## config.mk

```make
export PLATFORM = asap7
export DESIGN_NAME = uart_tx
export DESIGN_NICKNAME = d
export VERILOG_FILES = /design/src/rtl/uart_pkg.sv /design/src/rtl/uart_bit_timer.sv /design/src/rtl/uart_tx.sv
export SDC_FILE = /design/constraint.sdc
export NUM_CORES = 1
export LEC_CHECK = 0
export ABC_AREA = 1
export BUFFER_PORTS_ARGS = -buffer_cell BUFx2_ASAP7_75t_R
export CORE_MARGIN = 0.75
export CORE_UTILIZATION = 40
export CORNER = TC
export CTS_CLUSTER_DIAMETER = 20
export DETAILED_ROUTE_END_ITERATION = 10
export GPL_TIMING_DRIVEN = 0
export PLACE_DENSITY = 0.61
export SLEW_MARGIN = 20
export SYNTH_ARGS = -nofsm -noshare
export SYNTH_HDL_FRONTEND = slang
export SYNTH_SLANG_ARGS = --single-unit
export TNS_END_PERCENT = 50
```

## constraint.sdc

```tcl
# times in ps, capacitances in fF
create_clock -name clk -period 241 [get_ports clk]
set_input_delay 72.3 -clock clk [delete_from_list [all_inputs] [get_ports clk]]
set_output_delay 72.3 -clock clk [all_outputs]
set_load 2 [all_outputs]
```

## src/rtl/uart_pkg.sv

```systemverilog
// Shared UART definitions: default frame parameters and FSM state encodings.
// Defining UART_TX_PARITY_EN widens the state type to make room for the PARITY state.
package uart_pkg;

  localparam int unsigned DefaultClocksPerPulse = 16;
  localparam int unsigned DefaultDataWidth      = 8;

`ifdef UART_TX_PARITY_EN
  typedef enum logic [2:0] {
    StIdle   = 3'b000,
    StStart  = 3'b001,
    StData   = 3'b011,
    StStop   = 3'b010,
    StParity = 3'b100
  } uart_state_e;
`else
  typedef enum logic [1:0] {
    StIdle  = 2'b00,
    StStart = 2'b01,
    StData  = 2'b11,
    StStop  = 2'b10
  } uart_state_e;
`endif

endpackage

```

## src/rtl/uart_bit_timer.sv

```systemverilog
// Per-bit clock counter: counts CLOCKS_PER_PULSE cycles per serial bit while enabled.
// bit_end marks the last cycle of a bit; bit_pre_end marks the cycle before it.
module uart_bit_timer
  import uart_pkg::*;
#(
  parameter int unsigned CLOCKS_PER_PULSE = DefaultClocksPerPulse
) (
  input  logic clk,
  input  logic rstn,
  input  logic clear,
  input  logic enable,
  output logic bit_pre_end,
  output logic bit_end
);

  localparam int unsigned CntW = (CLOCKS_PER_PULSE > 1) ? $clog2(CLOCKS_PER_PULSE) : 1;
  localparam logic [CntW-1:0] LastCnt = CntW'(CLOCKS_PER_PULSE - 1);
  localparam logic [CntW-1:0] PreCnt  = CntW'(CLOCKS_PER_PULSE - 2);

  logic [CntW-1:0] cnt_q, cnt_d;

  assign bit_end     = enable && (cnt_q == LastCnt);
  assign bit_pre_end = enable && (cnt_q == PreCnt);

  always_comb begin
    cnt_d = cnt_q;
    if (clear || bit_end) begin
      cnt_d = '0;
    end else if (enable) begin
      cnt_d = cnt_q + 1'b1;
    end
  end

  always_ff @(posedge clk or negedge rstn) begin
    if (!rstn) begin
      cnt_q <= '0;
    end else begin
      cnt_q <= cnt_d;
    end
  end

endmodule

```

## src/rtl/uart_tx.sv

```systemverilog
// UART transmitter: start bit, DATA_WIDTH bits LSB first, stop bit; all outputs registered.
// Define UART_TX_PARITY_EN to insert an even-parity bit between the data and stop bits.
module uart_tx
  import uart_pkg::*;
#(
  parameter int unsigned CLOCKS_PER_PULSE = DefaultClocksPerPulse,
  parameter int unsigned DATA_WIDTH       = DefaultDataWidth
) (
  input  logic                  clk,
  input  logic                  rstn,
  input  logic [DATA_WIDTH-1:0] data_in,
  input  logic                  data_valid,
  output logic                  data_ready,
  output logic                  tx,
  output logic                  busy,
  output logic                  done
);

  localparam int unsigned BitCntW = (DATA_WIDTH > 1) ? $clog2(DATA_WIDTH) : 1;
  localparam logic [BitCntW-1:0] LastBit = BitCntW'(DATA_WIDTH - 1);

  uart_state_e           state_q;
  logic [DATA_WIDTH-1:0] shift_q;
  logic [BitCntW-1:0]    bit_cnt_q;
  logic                  tx_q, busy_q, done_q, ready_q;
`ifdef UART_TX_PARITY_EN
  logic                  parity_q;
`endif
  logic                  accept, bit_pre_end, bit_end;

  assign accept = ready_q && data_valid;

  // Acceptance realigns the counter so the start bit gets a full CLOCKS_PER_PULSE cycles.
  uart_bit_timer #(
    .CLOCKS_PER_PULSE(CLOCKS_PER_PULSE)
  ) u_bit_timer (
    .clk        (clk),
    .rstn       (rstn),
    .clear      (accept),
    .enable     (state_q != StIdle),
    .bit_pre_end(bit_pre_end),
    .bit_end    (bit_end)
  );

  always_ff @(posedge clk or negedge rstn) begin
    if (!rstn) begin
      state_q   <= StIdle;
      shift_q   <= '0;
      bit_cnt_q <= '0;
      tx_q      <= 1'b1;
      busy_q    <= 1'b0;
      done_q    <= 1'b0;
      ready_q   <= 1'b0;
`ifdef UART_TX_PARITY_EN
      parity_q  <= 1'b0;
`endif
    end else begin
      done_q <= 1'b0;
      case (state_q)
        StIdle: begin
          tx_q <= 1'b1;
          if (accept) begin
            state_q  <= StStart;
            shift_q  <= data_in;
            tx_q     <= 1'b0;
            busy_q   <= 1'b1;
            ready_q  <= 1'b0;
`ifdef UART_TX_PARITY_EN
            parity_q <= ^data_in;
`endif
          end else begin
            ready_q <= 1'b1;
          end
        end
        StStart: begin
          if (bit_end) begin
            state_q   <= StData;
            tx_q      <= shift_q[0];
            shift_q   <= shift_q >> 1;
            bit_cnt_q <= '0;
          end
        end
        StData: begin
          if (bit_end) begin
            if (bit_cnt_q == LastBit) begin
`ifdef UART_TX_PARITY_EN
              state_q <= StParity;
              tx_q    <= parity_q;
`else
              state_q <= StStop;
              tx_q    <= 1'b1;
`endif
            end else begin
              tx_q      <= shift_q[0];
              shift_q   <= shift_q >> 1;
              bit_cnt_q <= bit_cnt_q + 1'b1;
            end
          end
        end
`ifdef UART_TX_PARITY_EN
        StParity: begin
          if (bit_end) begin
            state_q <= StStop;
            tx_q    <= 1'b1;
          end
        end
`endif
        StStop: begin
          // Raised one cycle early so the registered pulse lands on the last stop cycle.
          if (bit_pre_end) done_q <= 1'b1;
          if (bit_end) begin
            state_q <= StIdle;
            tx_q    <= 1'b1;
            busy_q  <= 1'b0;
            ready_q <= 1'b1;
          end
        end
        default: begin
          state_q <= StIdle;
          tx_q    <= 1'b1;
          busy_q  <= 1'b0;
          ready_q <= 1'b0;
        end
      endcase
    end
  end

  assign data_ready = ready_q;
  assign tx         = tx_q;
  assign busy       = busy_q;
  assign done       = done_q;

endmodule
```

==> results.py <==
metrics = {
    "run_status": {
        "status": "complete, no violations",
    },
    "floorplanning": {
        "die_area_sq_um": 77.3,
        "die_w_um": 8.79,
        "num_rows": 26,
        "core_sq_um": 50.8,
        "io_pins": 15,
        "die_h_um": 8.79,
        "initial_core_util_pct": 41.9,
    },
    "synthesis": {
        "synth_ff_type": "DFFASRHQNx1",
        "synth.distinct_cells": 28,
        "netlist_area_sq_um": 21.3,
        "synthXorXnorAreaFrac_pct": 1.51,
        "synth-async-reset-ratio_pct": 100,
        "netlist.top_cell.by_area": "DFFASRHQNx1",
        "synth_area_leaders": "DFFASRHQNx1, NOR2x1, AOI21x1",
        "synth_compound_area_share_pct": 18.8,
        "synthAdderAreaFrac_pct": 0,
        "ys_seq_area_share_pct": 37.4,
        "synth_most_common_cell": "DFFASRHQNx1",
        "synthCells": 148,
        "synth-seq-cells": 21,
        "ys_top_cells_by_count": "DFFASRHQNx1, NOR2x1, INVx1",
        "synth_comb_area_leader": "simple AND/OR/NAND/NOR gates",
        "synth-simple-area-share_pct": 33.0,
        "yosysWarnings": 1,
        "syn_avg_cell_area_sq_um": 0.144,
        "synth_top_area_share_pct": 37.4,
    },
    "cells_and_area": {
        "fillers": 301,
        "nets": 205,
        "area_growth_pct": 21.0,
        "drive_above_1_share_pct": 33.2,
        "multi_input_area_sq_um": 11.5,
        "n_antenna_cell": 0,
        "stdcell_count": 245,
        "regArea_sq_um": 7.96,
    },
    "critical_path": {
        "cp-endpoint": "shift_q[0]",
        "r2r_end": "shift_q[0]",
        "r2r_slack_ps": 6,
        "worstSetupEndpointType": "register",
        "rr_startpoint": "bit_cnt_q[0]",
        "ff2ff_path_depth": 6,
        "critPathLaunch": "bit_cnt_q[0]",
        "start_kind": "register",
        "worst-path-max-fanout": 9,
        "worstPathArrival_ps": 267,
        "required_ps": 273,
        "path_class": "reg2reg",
    },
    "timing": {
        "worstMarginPinSlew_ps": 96.5,
        "setup_violations": 0,
        "rsz0062_at_grt": "true",
        "period_share_pct": 97.5,
        "fin_skew_ps": 4.42,
        "whs_ps": 29.9,
        "max_freq_ghz": 4.25,
        "slew_viol_final": 0,
        "max-slew-margin-rel_pct": 69.9,
        "timing.final.hold_violations": 0,
        "post-route-min-period_ps": 235,
    },
    "clock_network": {
        "cts_tree": "built",
        "insertion_delay_ps": 48,
        "cts.htree.levels": 1,
        "cts_buffers": 3,
        "path_clk_slew_ps": 38,
        "ctsLongestPathBuffers": 2,
        "root_buffer": "BUFx2",
        "clock-sinks": 21,
    },
    "pwr": {
        "p_leak_uw": 0.0224,
        "power_density_nw_per_um2": 5100,
        "ir_drop_mv": 1.50,
    },
    "run": {
        "maxCapViolCount": 0,
    },
    "global_route": {
        "gr-usage-all-layers_pct": 5.75,
        "use_m3_pct": 11.6,
        "use_m2_pct": 12.7,
        "grt_use_m4_pct": 1.40,
        "gr-max-usage-layer": "M2",
        "grt_pass1_vias": 1259,
        "grt_max_degree": 22,
        "grt-ovfl-total": 0,
        "grt_pass1_wl_um": 560,
    },
    "routing": {
        "via_per_inst": 5.44,
        "avgRoutedWirePerCell_um": 1.40,
        "num_vias": 1334,
        "finalWirelength_um": 342,
        "drt-initial-drc-count": 4,
        "dr.pass1.iters": 3,
        "ant_nets": 0,
        "drcViolationCount": 0,
    },
    "place": {
        "hpwl_um": 253,
        "io_buffers": 14,
        "place_congestion": 0.518,
        "place_inst": 234,
    },
    "worst_hold_path": {
        "hold_path.class": "in2async",
    },
}
## metal layers
layer  wire (um)  up-vias
M1             -      536
M2           145      751
M3           172       36
M4            14       11
M5            10        0
M6             0        0
M7             0        -
## power by group
part           internal, uW  switching, uW  total [uW]
combinational          6.31           9.36        15.7
clock                  17.0           32.6        49.6
sequential             64.5           1.36        65.9
## final cells by class
cell class	instances	area share, %
Tie cell	21	3.57
Multi-Input combinational cell	98	44.6
Buffer	5	2.66
Timing Repair Buffer	21	6.40
Sequential cell	21	30.9
Inverter	23	4.82
Tap cell	52	5.89
Clock buffer	4	1.13
## worst min path at each step
stage	from	end	slack [ps]	depth (start not counted)
5_1_grt	rstn	shift_q[2]	29	1
4_1_cts	rstn	shift_q[0]	30	1
2_1_floorplan	rstn	tx	46	0
6_report	rstn	shift_q[2]	30	1
3_3_place_gp	busy	busy	57	1
3_5_place_dp	busy	busy	58	1
## layout by cell type, fill, tap and decap left out, types with 2 or more instances in the layout
master	synthesis	routed
DFFASRHQNx1	21	21
TIEHIx1	1	21
NOR2x1	19	19
BUFx2	1	18
INVx1	17	17
AOI21x1	13	13
NOR2x2	10	10
BUFx3	1	9
AO21x1	9	9
NAND2x1	8	8
NOR3x1	7	7
OAI21x1	6	6
OA21x2	5	5
INVx2	4	4
NAND2x2	4	4
AND2x2	4	4
NAND3x1	4	3
AND2x4	2	2
XOR2x2	2	2
AOI211x1	2	2
## worst max-delay path, cell delays in order, from the launching register on
cell and delay [ps]:
DFFASRHQNx1 80, NOR2x2 29, NAND2x1 23, NOR2x1 20, NOR2x2 30, AOI21x1 21, NOR2x2 12
## flip-flops by register name, indices dropped and copies added, names as in the netlist
name and count:
done 1, tx 1, busy 1, u_bit_timer.cnt_q 4, bit_cnt_q 3, data_ready 1
shift_q 8, state_q 2
## through the flow
| step | instance area [sq um] | util (%) | power, uW | setup TNS, ps | setup slack, ps |
|---|---|---|---|---|---|
| after floorplan | 22.1 | - | 77.2 | 0 | 15.7 |
| final | 25.7 | 50.7 | 131 | 0 | 5.93 |
| after CTS | 25.2 | 49.5 | 132 | 0 | 4.05 |
| after global routing | 25.7 | 50.7 | 137 | -0.957 | -0.883 |
| after detailed placement | 24.7 | 48.6 | 82.9 | 0 | 0.0605 |
| after global placement | 24.7 | 48.6 | 82.6 | 0 | 2.71 |
## repair_timing
item	4_1_cts	5_1_grt
resized for setup	0	2
pin swaps	0	1
setup buffers	2	5
hold buffers	0	0
setup endpoints to repair	8	9
cloned	0	0
## cell families (layout without fill, tap and decap cells)
| logic type | count (synthesis) | count (layout) |
|---|---|---|
| AND/OR/NAND/NOR | 60 | 60 |
| AO/OA/AOI/OAI | 36 | 36 |
| buffers and inverters | 28 | 53 |
| flip-flops | 21 | 21 |
| XOR/XNOR | 2 | 2 |
| other | 1 | 21 |
(Power assumes the default switching activity.)
